`src/rtl/uart_pkg.sv`:
```
// Purpose: shared types and constants for the UART message transmitter (sequencer states, frame length, ASCII codes).
// Latency: none; declarations only.
// Backpressure: none; UART_TX_PARITY_EN selects the 11-bit 8E1 frame instead of the 10-bit 8N1 frame.
package uart_pkg;

   typedef enum logic [1:0] {
      IDLE   = 2'd0,
      SELECT = 2'd1,
      WAIT   = 2'd2,
      FINISH = 2'd3
   } seq_state_t;

   localparam int FRAME_BITS_8N1 = 10;
   localparam int FRAME_BITS_8E1 = 11;

`ifdef UART_TX_PARITY_EN
   localparam int FRAME_BITS = FRAME_BITS_8E1;
`else
   localparam int FRAME_BITS = FRAME_BITS_8N1;
`endif

   localparam logic [7:0] ASCII_LF = 8'h0A;
   localparam logic [7:0] ASCII_GT = 8'h3E;
   localparam logic [7:0] PAD_BYTE = 8'h00;

   // 100 MHz core clock at 115200 baud
   localparam int DEFAULT_CLKS_PER_BIT = 868;

endpackage

```
`src/rtl/uart_tx_byte.sv`:
```
// Purpose: serialise one byte as start, 8 data bits LSB first, optional even parity (UART_TX_PARITY_EN), stop.
// Latency: TX goes low the cycle after byte_start; byte_done pulses in the last cycle of the stop bit.
// Backpressure: byte_start is ignored while byte_busy; the caller waits for byte_done.
module uart_tx_byte
   import uart_pkg::*;
#(
   parameter int CLKS_PER_BIT = DEFAULT_CLKS_PER_BIT
)
(
   input  logic       CLK,
   input  logic       RST,
   input  logic       byte_start,
   input  logic [7:0] byte_data,
   output logic       TX,
   output logic       byte_busy,
   output logic       byte_done
);

   localparam int CW = $clog2(CLKS_PER_BIT);
   localparam logic [CW-1:0] BAUD_LAST = CW'(CLKS_PER_BIT - 1);
   localparam int SH_W = FRAME_BITS - 1;
   localparam logic [3:0] LAST_BIT = 4'(FRAME_BITS - 1);

   logic [CW-1:0]   baud_cnt;
   logic [3:0]      bit_idx;
   logic [SH_W-1:0] shift_q;
   logic [SH_W-1:0] frame_tail;
   logic            bit_end;

   // Everything after the start bit, LSB sent first; stop bit sits at the top.
   always_comb begin
`ifdef UART_TX_PARITY_EN
      frame_tail = {1'b1, ^byte_data, byte_data};
`else
      frame_tail = {1'b1, byte_data};
`endif
   end

   assign bit_end   = byte_busy && (baud_cnt == BAUD_LAST);
   assign byte_done = bit_end && (bit_idx == LAST_BIT);

   // Baud timing and bit shifting; TX is registered so reset forces it high at once.
   always_ff @(posedge CLK or posedge RST) begin
      if (RST) begin
         TX        <= 1'b1;
         byte_busy <= 1'b0;
         baud_cnt  <= '0;
         bit_idx   <= '0;
         shift_q   <= '0;
      end else if (!byte_busy) begin
         if (byte_start) begin
            TX        <= 1'b0;
            byte_busy <= 1'b1;
            baud_cnt  <= '0;
            bit_idx   <= '0;
            shift_q   <= frame_tail;
         end
      end else if (bit_end) begin
         baud_cnt <= '0;
         if (bit_idx == LAST_BIT) begin
            byte_busy <= 1'b0;
            TX        <= 1'b1;
         end else begin
            TX      <= shift_q[0];
            shift_q <= {1'b0, shift_q[SH_W-1:1]};
            bit_idx <= bit_idx + 4'd1;
         end
      end else begin
         baud_cnt <= baud_cnt + CW'(1);
      end
   end

endmodule

```
`src/rtl/uart_msg_tx.sv`:
```
// Purpose: send a latched ASCII message over UART, first byte first, skipping 0x00 padding (parity via UART_TX_PARITY_EN).
// Latency: first start bit two cycles after MSG_VALID; one idle cycle between frames plus one per skipped byte.
// Backpressure: none upstream; MSG_VALID while BUSY is dropped and flagged by a one-cycle OVERRUN pulse.
module uart_msg_tx
   import uart_pkg::*;
#(
   parameter int CLKS_PER_BIT = DEFAULT_CLKS_PER_BIT,
   parameter int MSG_BYTES    = 10
)
(
   input  logic                   CLK,
   input  logic                   RST,
   input  logic [8*MSG_BYTES-1:0] MSG_IN,
   input  logic                   MSG_VALID,
   output logic                   TX,
   output logic                   BUSY,
   output logic                   MSG_DONE,
   output logic                   OVERRUN
);

   localparam int IW = (MSG_BYTES > 1) ? $clog2(MSG_BYTES) : 1;
   localparam logic [IW-1:0] LAST_IDX = IW'(MSG_BYTES - 1);

   seq_state_t             state_q;
   seq_state_t             state_d;
   logic [IW-1:0]          idx_q;
   logic [8*MSG_BYTES-1:0] buf_q;
   logic [7:0]             cur_byte;
   logic                   load;
   logic                   advance;
   logic                   byte_start;
   logic                   byte_busy;
   logic                   byte_done;
   logic                   overrun_q;

   // The buffer shifts left as bytes are consumed, so the current byte is always on top.
   assign cur_byte = buf_q[8*MSG_BYTES-1 -: 8];

   // Sequencer state register.
   always_ff @(posedge CLK or posedge RST) begin
      if (RST) state_q <= IDLE;
      else     state_q <= state_d;
   end

   // Next-state and control decode for the byte walk.
   always_comb begin
      state_d    = state_q;
      load       = 1'b0;
      advance    = 1'b0;
      byte_start = 1'b0;
      case (state_q)
         IDLE: begin
            if (MSG_VALID) begin
               load    = 1'b1;
               state_d = SELECT;
            end
         end
         SELECT: begin
            if (cur_byte != PAD_BYTE) begin
               if (!byte_busy) begin
                  byte_start = 1'b1;
                  state_d    = WAIT;
               end
            end else if (idx_q == LAST_IDX) begin
               state_d = FINISH;
            end else begin
               advance = 1'b1;
            end
         end
         WAIT: begin
            if (byte_done) begin
               if (idx_q == LAST_IDX) begin
                  state_d = FINISH;
               end else begin
                  advance = 1'b1;
                  state_d = SELECT;
               end
            end
         end
         FINISH:  state_d = IDLE;
         default: state_d = IDLE;
      endcase
   end

   // Message buffer and byte index; untouched by a dropped MSG_VALID.
   always_ff @(posedge CLK or posedge RST) begin
      if (RST) begin
         buf_q <= '0;
         idx_q <= '0;
      end else if (load) begin
         buf_q <= MSG_IN;
         idx_q <= '0;
      end else if (advance) begin
         buf_q <= buf_q << 8;
         idx_q <= idx_q + IW'(1);
      end
   end

   // Flag a message offered while the sequencer is anywhere but IDLE.
   always_ff @(posedge CLK or posedge RST) begin
      if (RST) overrun_q <= 1'b0;
      else     overrun_q <= MSG_VALID && (state_q != IDLE);
   end

   assign BUSY     = (state_q != IDLE);
   assign MSG_DONE = (state_q == FINISH);
   assign OVERRUN  = overrun_q;

   uart_tx_byte #(
      .CLKS_PER_BIT (CLKS_PER_BIT)
   ) u_tx_byte (
      .CLK        (CLK),
      .RST        (RST),
      .byte_start (byte_start),
      .byte_data  (cur_byte),
      .TX         (TX),
      .byte_busy  (byte_busy),
      .byte_done  (byte_done)
   );

endmodule

```
`config.mk`:
```
export PLATFORM = asap7
export DESIGN_NAME = uart_msg_tx
export DESIGN_NICKNAME = d
export VERILOG_FILES = /design/src/rtl/uart_pkg.sv /design/src/rtl/uart_tx_byte.sv /design/src/rtl/uart_msg_tx.sv
export SDC_FILE = /design/constraint.sdc
export NUM_CORES = 1
export LEC_CHECK = 0
export BUFFER_PORTS_ARGS = -buffer_cell BUFx2_ASAP7_75t_R
export CAP_MARGIN = 40
export CORE_ASPECT_RATIO = 1.25
export CORE_UTILIZATION = 45
export CORNER = TC
export CTS_CLUSTER_DIAMETER = 30
export DETAILED_ROUTE_END_ITERATION = 6
export PLACE_DENSITY = 0.64
export SETUP_SLACK_MARGIN = 2.0
export SLEW_MARGIN = 20
export SYNTH_ARGS = -nofsm -noshare
export SYNTH_HDL_FRONTEND = slang
export SYNTH_SLANG_ARGS = --single-unit
```
`constraint.sdc`:
```
# times in ps, capacitances in fF
create_clock -name CLK -period 596 [get_ports CLK]
set_clock_uncertainty 20 [all_clocks]
set_input_delay 59.6 -clock CLK [delete_from_list [all_inputs] [get_ports CLK]]
set_output_delay 59.6 -clock CLK [all_outputs]
set_load 0.5 [all_outputs]
```
==> reports/metrics.csv, run 1 <==
stage;metric;value;unit
clocking;Max clock buf depth;2;
clocking;Sink Count;112;
sta;Final min period;437;ps
sta;crit share post-route;73.4;%
drt;via-per-instance ratio;7.08;
global_routing;GRT Total Usage;8.78;%
clocking;postcts setup bufs;0;
synth;Synthesis Warnings;1;
clocking;CTS Hold Bufs;17;
die;Core ar.;200;um2
synth;area share of the largest cell type after synthesis;46.1;%
clocking;clk slew on worst S/H paths;34;ps
drt;via count of the routed design;6788;
place;hpwl dp;1.29;mm
die;I/O pin count;87;
sta;# setup viols final;0;
synth;synth cell count leaders;DFFASRHQNx1 (112), INVx1 (111), NOR2x1 (88);
place;Placed Cells;920;
sta;Slew Limit Headroom;43.1;%
sta;Hold Fails Final Rpt;0;
global_routing;gr ovfl total;0;
die;row cnt;58;
run_status;outcome;finished clean;
die;die area;266;um2
setup_path;CP Launch Type;flop;
clocking;CTS Buf Count;9;
drt;DR pass1 iterations;5;
synth;Seq/Total Area, Yosys;46.1;%
sta;worst hold margin;4.63;ps
synth;top cell type by total area after synthesis;DFFASRHQNx1;
clocking;root buffer cell;BUFx4;
synth;Syn Inst Count;650;
finish;nets;922;
finish;Post-Layout Cell Count;959;
drt;DR DRC count;0;
sta;Max Clock Freq;2290;MHz
min_path;min-delay worst type;in -> reg;
clocking;CTS resizes;0;
synth;Yosys reg bits;112;
sta;Final Max Tran Viols;0;
drt;Antenna Nets Post-Route;0;
clocking;worst skew pair latency;69;ps
die;Vert. Die Dim;18.0;um
setup_path;Data required, critical path;625;ps
synth;most common cell in the netlist;DFFASRHQNx1;
drt;post-DR wirelength/cell;1.99;um
global_routing;number of global-route vias before repair;6239;
setup_path;WS Path Type;reg -> reg;
drt;DRT iter0 DRCs;356;
place;Port-buffer cells;86;
synth;FFs w/ async S/R, synth;100;%
power;Power per Cell Area;2850;mW/mm2
sta;total negative setup slack;0;ps
synth;syn avg cell area;0.142;um2
power;Max IR drop VDD;0.00114;V
sta;Least-Margin Pin Slew;182;ps
setup_path;crit path max fanout;49;
setup_path;CP Capture Type;flop;
synth;Cell Area, Synth;92.2;um2
sta;RSZ-0062 raised after global routing;no;
power;leakage power;92.8;nW
finish;share of cells above drive strength 1;28.4;%
die;DIE WIDTH;14.8;um
global_routing;largest net degree at the start of global routing;85;
clocking;H-tree Lvls;3;
global_routing;global-route wire length before repair;3.02;mm
job;MaxCap Viol Count;0;
die;starting density of the core;46.2;%
finish;Synth-to-Final Area Change;18.0;%
place;routability cong.;0.575;
clocking;CTS tree;done;
finish;Antenna Cells;0;
drt;routed wire length;1.91;mm
synth;Yosys cell types;28;
synth;Most used DFF post-synth;DFFASRHQNx1;
synth;Area contributors post-synth;DFFASRHQNx1 (46%), AO221x1 (11%), NOR2x1 (8.4%);
setup_path;WP data arrival;467;ps
setup_path;r2r setup slk;159;ps
critical path, stage by stage (launching register included):
cell and delay (ps):
DFFASRHQNx1 91, OR4x1 60, OR5x1 55, OR5x1 55
BUFx3 25, BUFx16f 25, BUFx16f 30, AO221x1 36
OAI21x1 10
power breakdown:
part	internal (mW)	switching, mW
clock	0.0343	0.0795
combinational	0.00942	0.0130
sequential	0.173	0.000128
worst paths after layout:
| path | end | start | depth (start not counted) |
|---|---|---|---|
| setup / recovery | buf_q[20] | u_tx_byte.baud_cnt[0] | 8 |
| hold / removal | buf_q[40] | MSG_IN[40] | 3 |
| setup reg to reg | buf_q[20] | u_tx_byte.baud_cnt[0] | 8 |
| hold reg to reg | buf_q[20] | buf_q[20] | 1 |
| max in group asynchronous | u_tx_byte.bit_idx[1] | RST | 4 |
| min in group asynchronous | buf_q[15] | RST | 3 |
per-stage QoR:
step                      power (mW)  utilization (%)  instance area [um2]  setup slack, ps
final                          0.310             54.5                  109              159
after global routing           0.319             54.5                  109              146
after CTS                      0.312             54.0                  108              141
after detailed placement       0.200             52.5                  105              145
after global placement         0.200             51.6                  103              147
after floorplan                0.190                -                 97.0             89.7
per-layer routing:
layer	wire, um	global-route usage, %	up-vias
M1	-	-	2536
M2	635	20.2	3677
M3	984	17.9	508
M4	223	2.50	65
M5	60	2.37	2
M6	3	0	0
M7	0	0	-
layout by cell type (no fill, tap or decap), types with 8 or more instances in the layout:
master and instances:
AO32x1 15, DFFASRHQNx1 112, INVx1 110, OR3x1 9, OA211x2 12, AO221x1 72
OA21x2 75, BUFx2 108, OAI21x1 8, AO21x1 23, TIEHIx1 112, NAND2x1 17
NOR2x1 88, AO22x1 11, BUFx4 9
registers in the layout (all words and copies together) (netlist names):
name	cells
buf_q	80
u_tx_byte.baud_cnt	10
u_tx_byte.shift_q	9
idx_q	4
u_tx_byte.bit_idx	4
state_q	2
OVERRUN	1
u_tx_byte.TX	1
u_tx_byte.byte_busy	1
logic make-up after synthesis:
logic type,Yosys count,synth area share [%]
and+or+nand+nor,148,14.5
AOI/OAI and AO/OA,221,28.8
xor gates and xnor gates,3,0.522
other,1,0.0475
buffers and inverters,165,10.1
DFF,112,46.1
cell type report:
class / instances / area (um2)
Fill cell: 1033 / 90.8
Sequential cell: 112 / 42.5
Multi-Input combinational cell: 372 / 40.4
Timing Repair Buffer: 121 / 11.0
Tie cell: 112 / 4.90
Inverter: 111 / 4.88
Tap cell: 116 / 3.38
Clock buffer: 9 / 0.919
Clock inverter: 6 / 0.846
No activity file was read; power rests on OpenSTA's default activity.
==> inputs of run 2 (changes only) <==
Clock period 596 ps to 435 ps, I/O delays scaled along.
==> run 2 against run 1 <==
  * The run now ends with negative setup slack unresolved
  * Total power increased by 44%
  * Cell area grew 4.0%
  * Critical endpoint unchanged
  * Count of clock-buffer cells in the layout is 2 higher
  * Sequential share of layout area shrank 1.5 points
  * Worst setup slack worse by 160 ps
  * Register-to-register slack lost 160 ps
==> reports/metrics.csv, run 2 (synthesized netlist as in run 1, its figures left out) <==
stage;metric;value;unit;change
run_status;outcome;finished, violations left;;
run_status;failing checks;negative setup slack;;
drt;DR DRC count;0;;unchanged
clocking;CTS Hold Bufs;96;;+79
finish;Fill cells;1019;;-1.4%
setup_path;CP Capture Type;flop;;
setup_path;Worst R2R End;buf_q[20];;
die;die area;266;um2;unchanged
clocking;CTS resizes;0;;unchanged
die;DIE WIDTH;14.8;um;unchanged
drt;post-DR wirelength/cell;1.88;um;-5.6%
global_routing;GRT Total Usage;8.98;%;+0.20 points
place;Port-buffer cells;86;;unchanged
finish;final core occ;56.7;%;+2.2 points
setup_path;Data required, critical path;463;ps;-163 ps
clocking;worst skew pair latency;70;ps;+2 ps
sta;crit share post-route;101;%;+27 points
sta;RSZ-0062 raised after global routing;no;;
die;I/O pin count;87;;unchanged
job;MaxCap Viol Count;0;;unchanged
sta;Final Max Tran Viols;0;;unchanged
drt;DR pass1 iterations;4;;-1
sta;Hold Fails Final Rpt;0;;unchanged
finish;largest registers;buf_q: 80 flops, u_tx_byte.baud_cnt: 10 flops, u_tx_byte.shift_q: 9 flops;;
power;leakage power;92.6;nW;-0.25%
clocking;postcts setup bufs;0;;unchanged
drt;M4 wire len;189;um;-15%
global_routing;global-route wire length before repair;3.14;mm;+4.0%
finish;Synth-to-Final Area Change;22.7;%;
sta;Final min period;438;ps;+1.17 ps
finish;Antenna Cells;0;;unchanged
finish;max reg flops;80;;unchanged
min_path;min-delay worst type;in -> async;;
global_routing;number of global-route vias before repair;6682;;+7.1%
drt;length of routed M3 wiring;992;um;+0.81%
finish;most common cell after layout, fill and taps aside;BUFx2;;
die;Core ar.;200;um2;unchanged
sta;total negative setup slack;-3.41;ps;-3.41 ps
finish;Top reg by flops;buf_q;;
sta;Slew Limit Headroom;39.6;%;-3.5 points
sta;Least-Margin Pin Slew;193;ps;+11.3 ps
setup_path;CP Launch Type;flop;;
clocking;Max clock buf depth;2;;unchanged
die;row cnt;58;;unchanged
clocking;Sink Count;112;;unchanged
clocking;H-tree Lvls;3;;unchanged
clocking;CTS tree;done;;
clocking;clk slew on worst S/H paths;36;ps;+2 ps
sta;Max Clock Freq;2280;MHz;-0.27%
setup_path;Reg2Reg Launch Point;u_tx_byte.baud_cnt[9];;
setup_path;Reg2Reg Depth;6;;-2
drt;routed wire length;1.95;mm;+1.9%
global_routing;gr ovfl total;0;;unchanged
setup_path;crit path max fanout;84;;+71%
finish;share of cells above drive strength 1;34.3;%;+6.0 points
die;starting density of the core;46.2;%;unchanged
power;Power per Cell Area;3950;mW/mm2;+39%
setup_path;WP data arrival;466;ps;about the same
finish;commonest cells after routing, fill and taps aside;BUFx2 (186), DFFASRHQNx1 (112), TIEHIx1 (112);;
drt;DRT iter0 DRCs;395;;+11%
power;Max IR drop VDD;0.00174;V;+52%
global_routing;largest net degree at the start of global routing;153;;+80%
sta;# setup viols final;1;;+1
place;routability cong.;0.569;;-1.1%
drt;Antenna Nets Post-Route;0;;unchanged
drt;WL M2;708;um;+11%
setup_path;r2r setup slk;-3;ps;-162 ps
sta;Final WS setup;-3.41;ps;-162 ps
clocking;root buffer cell;BUFx4;;
finish;nets;998;;+8.2%
place;hpwl dp;1.23;mm;-4.5%
setup_path;WS Path Type;reg -> reg;;
die;Vert. Die Dim;18.0;um;unchanged
drt;via count of the routed design;7171;;+5.6%
drt;via-per-instance ratio;6.92;;-2.2%
clocking;CTS Buf Count;9;;unchanged
-- run 2: worst max-delay path by stage --
stage	slack, ps	from	endpoint
3_5_place_dp	37	u_tx_byte.baud_cnt[9]	buf_q[20]
2_1_floorplan	52	u_tx_byte.baud_cnt[8]	buf_q[20]
3_3_place_gp	33	u_tx_byte.baud_cnt[9]	idx_q[2]
6_report	-3	u_tx_byte.baud_cnt[9]	buf_q[20]
5_1_grt	2	u_tx_byte.baud_cnt[9]	buf_q[40]
4_1_cts	31	u_tx_byte.baud_cnt[9]	buf_q[20]
-- run 2: per-stage QoR --
stage	worst slack, ps	power [mW]	hold WS [ps]	cells	instance area [um2]
floorplan	52.4	0.259	29.8	761	97.0
global placement	32.7	0.274	43.2	921	104
detailed placement	36.8	0.274	43.9	921	104
CTS	31.4	0.449	0.441	1033	113
global route	2.47	0.459	0.0306	1036	113
finish	-3.41	0.446	3.59	1036	113
-- run 2: area by class of cell --
cell class | count | area [um2] | area share [%]
repair buffers | 197 | 14.9 | 13.2
tie cells | 112 | 4.90 | 4.33
clock inverters | 5 | 1.01 | 0.890
inverters | 111 | 4.88 | 4.32
multi-input cells | 372 | 40.4 | 35.7
clock buffers | 11 | 1.17 | 1.03
well taps | 116 | 3.38 | 2.99
flip-flops and latches | 112 | 42.5 | 37.5
-- run 2: layer usage --
layer	up-vias	GRT usage, %	part of all wire, %
M7	-	0	0
M6	0	0	0
M5	0	2.57	2.8
M4	49	1.96	9.7
M3	494	18.7	51
M2	3939	20.6	36
M1	2689	-	-
-- run 2: report_power, final --
group	total [mW]	switching, mW	leakage (nW)	internal, mW
clock network	0.166	0.110	2.13	0.0564
logic	0.0423	0.0208	68.8	0.0214
registers	0.238	0.000228	21.6	0.237
total	0.446	0.131	92.6	0.315
-- run 2: worst max-delay path: stages, from the launching register on --
cell,delay [ps]
DFFASRHQNx1,80
OR4x1,56
OR5x1,55
OR5x1,57
BUFx6f,35
AO221x1,60
OAI21x1,10
==> inputs of run 3 (changes only) <==
Settings changed: ABC_AREA set to 1, PLACE_DENSITY 0.64 to 0.63.
==> run 3 against run 2 <==
  * The run now ends clean
  * Non-clock buffer count is 21 higher
  * Critical path depth rose by 2
  * Combinational power rose to 20 times the previous value
  * Maximum frequency up 13%
  * Routed wire length rose by 6.2%
  * Worst setup slack improved by 50 ps
  * Cell count is 18% higher
  * Global-route usage is 0.72 points lower
  * Critical path type unchanged
  * Highest routed layer unchanged
==> reports/metrics.csv, run 3 <==
stage;metric;value;unit;change
run_status;outcome;finished clean;;
clocking;worst skew pair latency;71;ps;about the same
setup_path;r2r setup slk;47;ps;+50 ps
synth;Syn Inst Count;807;;+24%
setup_path;WP data arrival;419;ps;-47 ps
sta;Slew Limit Headroom;27.5;%;-12 points
clocking;Max clock buf depth;2;;unchanged
sta;Least-Margin Pin Slew;232;ps;+38.6 ps
global_routing;GRT Total Usage;8.26;%;-0.72 points
sta;Final min period;388;ps;-50.2 ps
place;Port-buffer cells;86;;unchanged
power;power after layout;1.55;mW;+250%
finish;nets;1175;;+18%
finish;final core occ;54.9;%;-1.8 points
sta;# setup viols final;0;;-1
synth;top cell type by total area after synthesis;DFFASRHQNx1;;
sta;crit share post-route;89.3;%;-12 points
setup_path;CP Capture Type;flop;;
setup_path;Worst R2R End;buf_q[3];;
die;starting density of the core;45.8;%;-0.34 points
drt;via count of the routed design;7546;;+5.2%
synth;most common cell in the netlist;DFFASRHQNx1;;
finish;largest registers;buf_q: 80 flops, u_tx_byte.baud_cnt: 10 flops, u_tx_byte.shift_q: 9 flops;;
setup_path;Reg2Reg Depth;8;;+2
sta;Final WS setup;46.7;ps;+50.2 ps
drt;Antenna Nets Post-Route;0;;unchanged
die;Core ar.;248;um2;+24%
die;row cnt;65;;+12%
global_routing;global-route wire length before repair;3.47;mm;+10%
clocking;CTS tree;done;;
synth;Seq/Total Area, Yosys;37.3;%;-8.8 points
place;hpwl dp;1.34;mm;+8.3%
sta;Final Max Tran Viols;0;;unchanged
place;routability cong.;0.531;;-6.7%
synth;Yosys reg bits;112;;unchanged
setup_path;cell chain of the critical path;INVx2 -> NOR2x1 -> INVx2 -> NOR2x2 -> NAND3x2 -> BUFx24 -> NAND2x2 -> OAI21x1;;
drt;via-per-instance ratio;6.15;;-11%
setup_path;Slowest cell on crit path;DFFASRHQNx1;;
drt;post-DR wirelength/cell;1.68;um;-10%
place;Area after DPL;125;um2;+21%
clocking;clk slew on worst S/H paths;34;ps;about the same
finish;max reg flops;80;;unchanged
die;Vert. Die Dim;19.8;um;+9.9%
synth;FFs w/ async S/R, synth;100;%;unchanged
power;Power per Cell Area;11400;mW/mm2;+190%
synth;main combinational cell family by area after synthesis;simple AND/OR/NAND/NOR gates;;
setup_path;WS Path Type;reg -> reg;;
setup_path;delay of the slowest critical-path stage;92;ps;+12 ps
setup_path;Reg2Reg Launch Point;state_q[0];;
drt;M4 wire len;129;um;-32%
drt;length of routed M3 wiring;1.10;mm;+11%
setup_path;most numerous cell on the critical path;INVx2;;
synth;syn avg cell area;0.141;um2;-0.52%
synth;Synthesis Warnings;1;;unchanged
finish;share of cells above drive strength 1;29.7;%;-4.6 points
finish;Top reg by flops;buf_q;;
synth;post-synthesis compound-gate area fraction;19.6;%;-9.3 points
setup_path;WP buf/inv;3;;+2
drt;routed wire length;2.07;mm;+6.2%
setup_path;CP delay by family, top;simple AND/OR/NAND/NOR gates;;
clocking;H-tree Lvls;3;;unchanged
clocking;Sink Count;112;;unchanged
synth;area share of the largest cell type after synthesis;37.3;%;-8.8 points
setup_path;CP Launch Type;flop;;
global_routing;number of global-route vias before repair;7446;;+11%
global_routing;gr ovfl total;0;;unchanged
sta;total negative setup slack;0;ps;+3.41 ps
finish;most common cell after layout, fill and taps aside;BUFx2;;
finish;commonest cells after routing, fill and taps aside;BUFx2 (206), DFFASRHQNx1 (112), TIEHIx1 (112);;
place;pre-CTS setup slack;70.4;ps;+33.6 ps
setup_path;crit path max fanout;77;;-8.3%
die;I/O pin count;87;;unchanged
drt;DR DRC count;0;;unchanged
power;Max IR drop VDD;0.00496;V;+190%
die;die area;321;um2;+20%
synth;Most used DFF post-synth;DFFASRHQNx1;;
job;MaxCap Viol Count;0;;unchanged
synth;Area contributors post-synth;DFFASRHQNx1 (37%), NAND3x1 (11%), OAI21x1 (11%);;
setup_path;Setup crit start;state_q[0];;
min_path;min-delay worst type;in -> reg;;
finish;Antenna Cells;0;;unchanged
synth;Adder-Cell Fraction of Synth Area;0;%;unchanged
synth;synth cell count leaders;DFFASRHQNx1 (112), OAI21x1 (104), NOR2x1 (103);;
synth;xor-xnor portion of the synthesized cell area;0.564;%;+0.042 points
drt;DR pass1 iterations;4;;unchanged
sta;RSZ-0062 raised after global routing;no;;
finish;cell area after layout;136;um2;+20%
drt;DRT iter0 DRCs;138;;-65%
finish;Synth-to-Final Area Change;19.6;%;
min_path;Worst Hold Depth;5;;
clocking;CTS resizes;0;;unchanged
clocking;CTS Buf Count;9;;unchanged
clocking;root buffer cell;BUFx4;;
global_routing;largest net degree at the start of global routing;156;;+2.0%
drt;WL M2;778;um;+9.9%
synth;simple-gate share of the synthesized area;33.7;%;+19 points
setup_path;Crit path depth;8;;+2
synth;Cell Area, Synth;114;um2;+24%
sta;Hold Fails Final Rpt;0;;unchanged
setup_path;CP endpoint;buf_q[3];;
sta;Max Clock Freq;2580;MHz;+13%
power;leakage power;92.8;nW;+0.24%
synth;Yosys cell types;29;;+3.6%
die;DIE WIDTH;16.2;um;+9.6%
setup_path;Data required, critical path;466;ps;+3 ps
-- run 3: cell types whose count changed in the layout (fill, tap and decap cells not counted), moves of 11 or more --
cell     before  now
INVx1       110   90
NOR2x1       88  103
NAND3x1       0   78
OA21x2       75    4
NAND2x2       0   53
AO221x1      72    0
NAND2x1      17   66
BUFx2       186  206
AO32x1       15    0
OAI21x1       8  104
AO21x1       23   86
OA211x2      12    1
-- run 3: worst min-delay path, cell delays in order --
cell     delay, ps
BUFx2           15
BUFx2           17
AO21x1          21
OAI21x1          9
NAND2x2          7
-- run 3: how the worst min path moves through the flow --
stage / from / end
2_1_floorplan: MSG_VALID / OVERRUN
3_3_place_gp: u_tx_byte.shift_q[2] / u_tx_byte.shift_q[2]
3_5_place_dp: u_tx_byte.shift_q[7] / u_tx_byte.shift_q[7]
4_1_cts: MSG_IN[69] / buf_q[69]
5_1_grt: MSG_IN[69] / buf_q[69]
6_report: MSG_IN[20] / buf_q[20]
-- run 3: stage by stage --
stage	hold slack, ps	instances
3_3_place_gp	37.6	1090
6_report	1.25	1227
2_1_floorplan	30.3	918
5_1_grt	0.0634	1227
3_5_place_dp	37.8	1090
4_1_cts	0.0300	1213
-- run 3: cell type report --
class / instances / area [um2]
clock buffer: 11 / 1.27
clock inverter: 5 / 0.481
fill: 1342 / 112
inverter: 100 / 4.56
multi-input combinational: 539 / 61.3
sequential: 112 / 42.5
tap: 130 / 3.79
tie: 112 / 4.90
timing repair buffer: 218 / 17.5
-- run 3: cell families after synthesis --
family	after synthesis
AO/OA/AOI/OAI	211
XOR/XNOR	4
buffers and inverters	155
flip-flops	112
other	1
AND/OR/NAND/NOR	324
-- run 3: timing repair --
item / 4_1_cts / 5_1_grt
setup buffers: 0 / 0
endpoints found under the hold margin: 133 / 29
hold buffers: 107 / 13
-- run 3: metal layers --
| metal | track usage, % | share of wire [%] | vias to the layer above |
|---|---|---|---|
| M1 | - | - | 3028 |
| M5 | 2.46 | 2.9 | 0 |
| M3 | 17.6 | 53 | 258 |
| M2 | 18.3 | 38 | 4212 |
| M7 | 0 | 0 | - |
| M6 | 0 | 0 | 0 |
| M4 | 1.72 | 6.2 | 48 |
-- run 3: power breakdown --
part / switching (mW) / internal (mW) / total (mW)
registers: 0.0954 / 0.422 / 0.518
clock network: 0.108 / 0.0600 / 0.168
logic: 0.508 / 0.355 / 0.863
total: 0.712 / 0.837 / 1.55
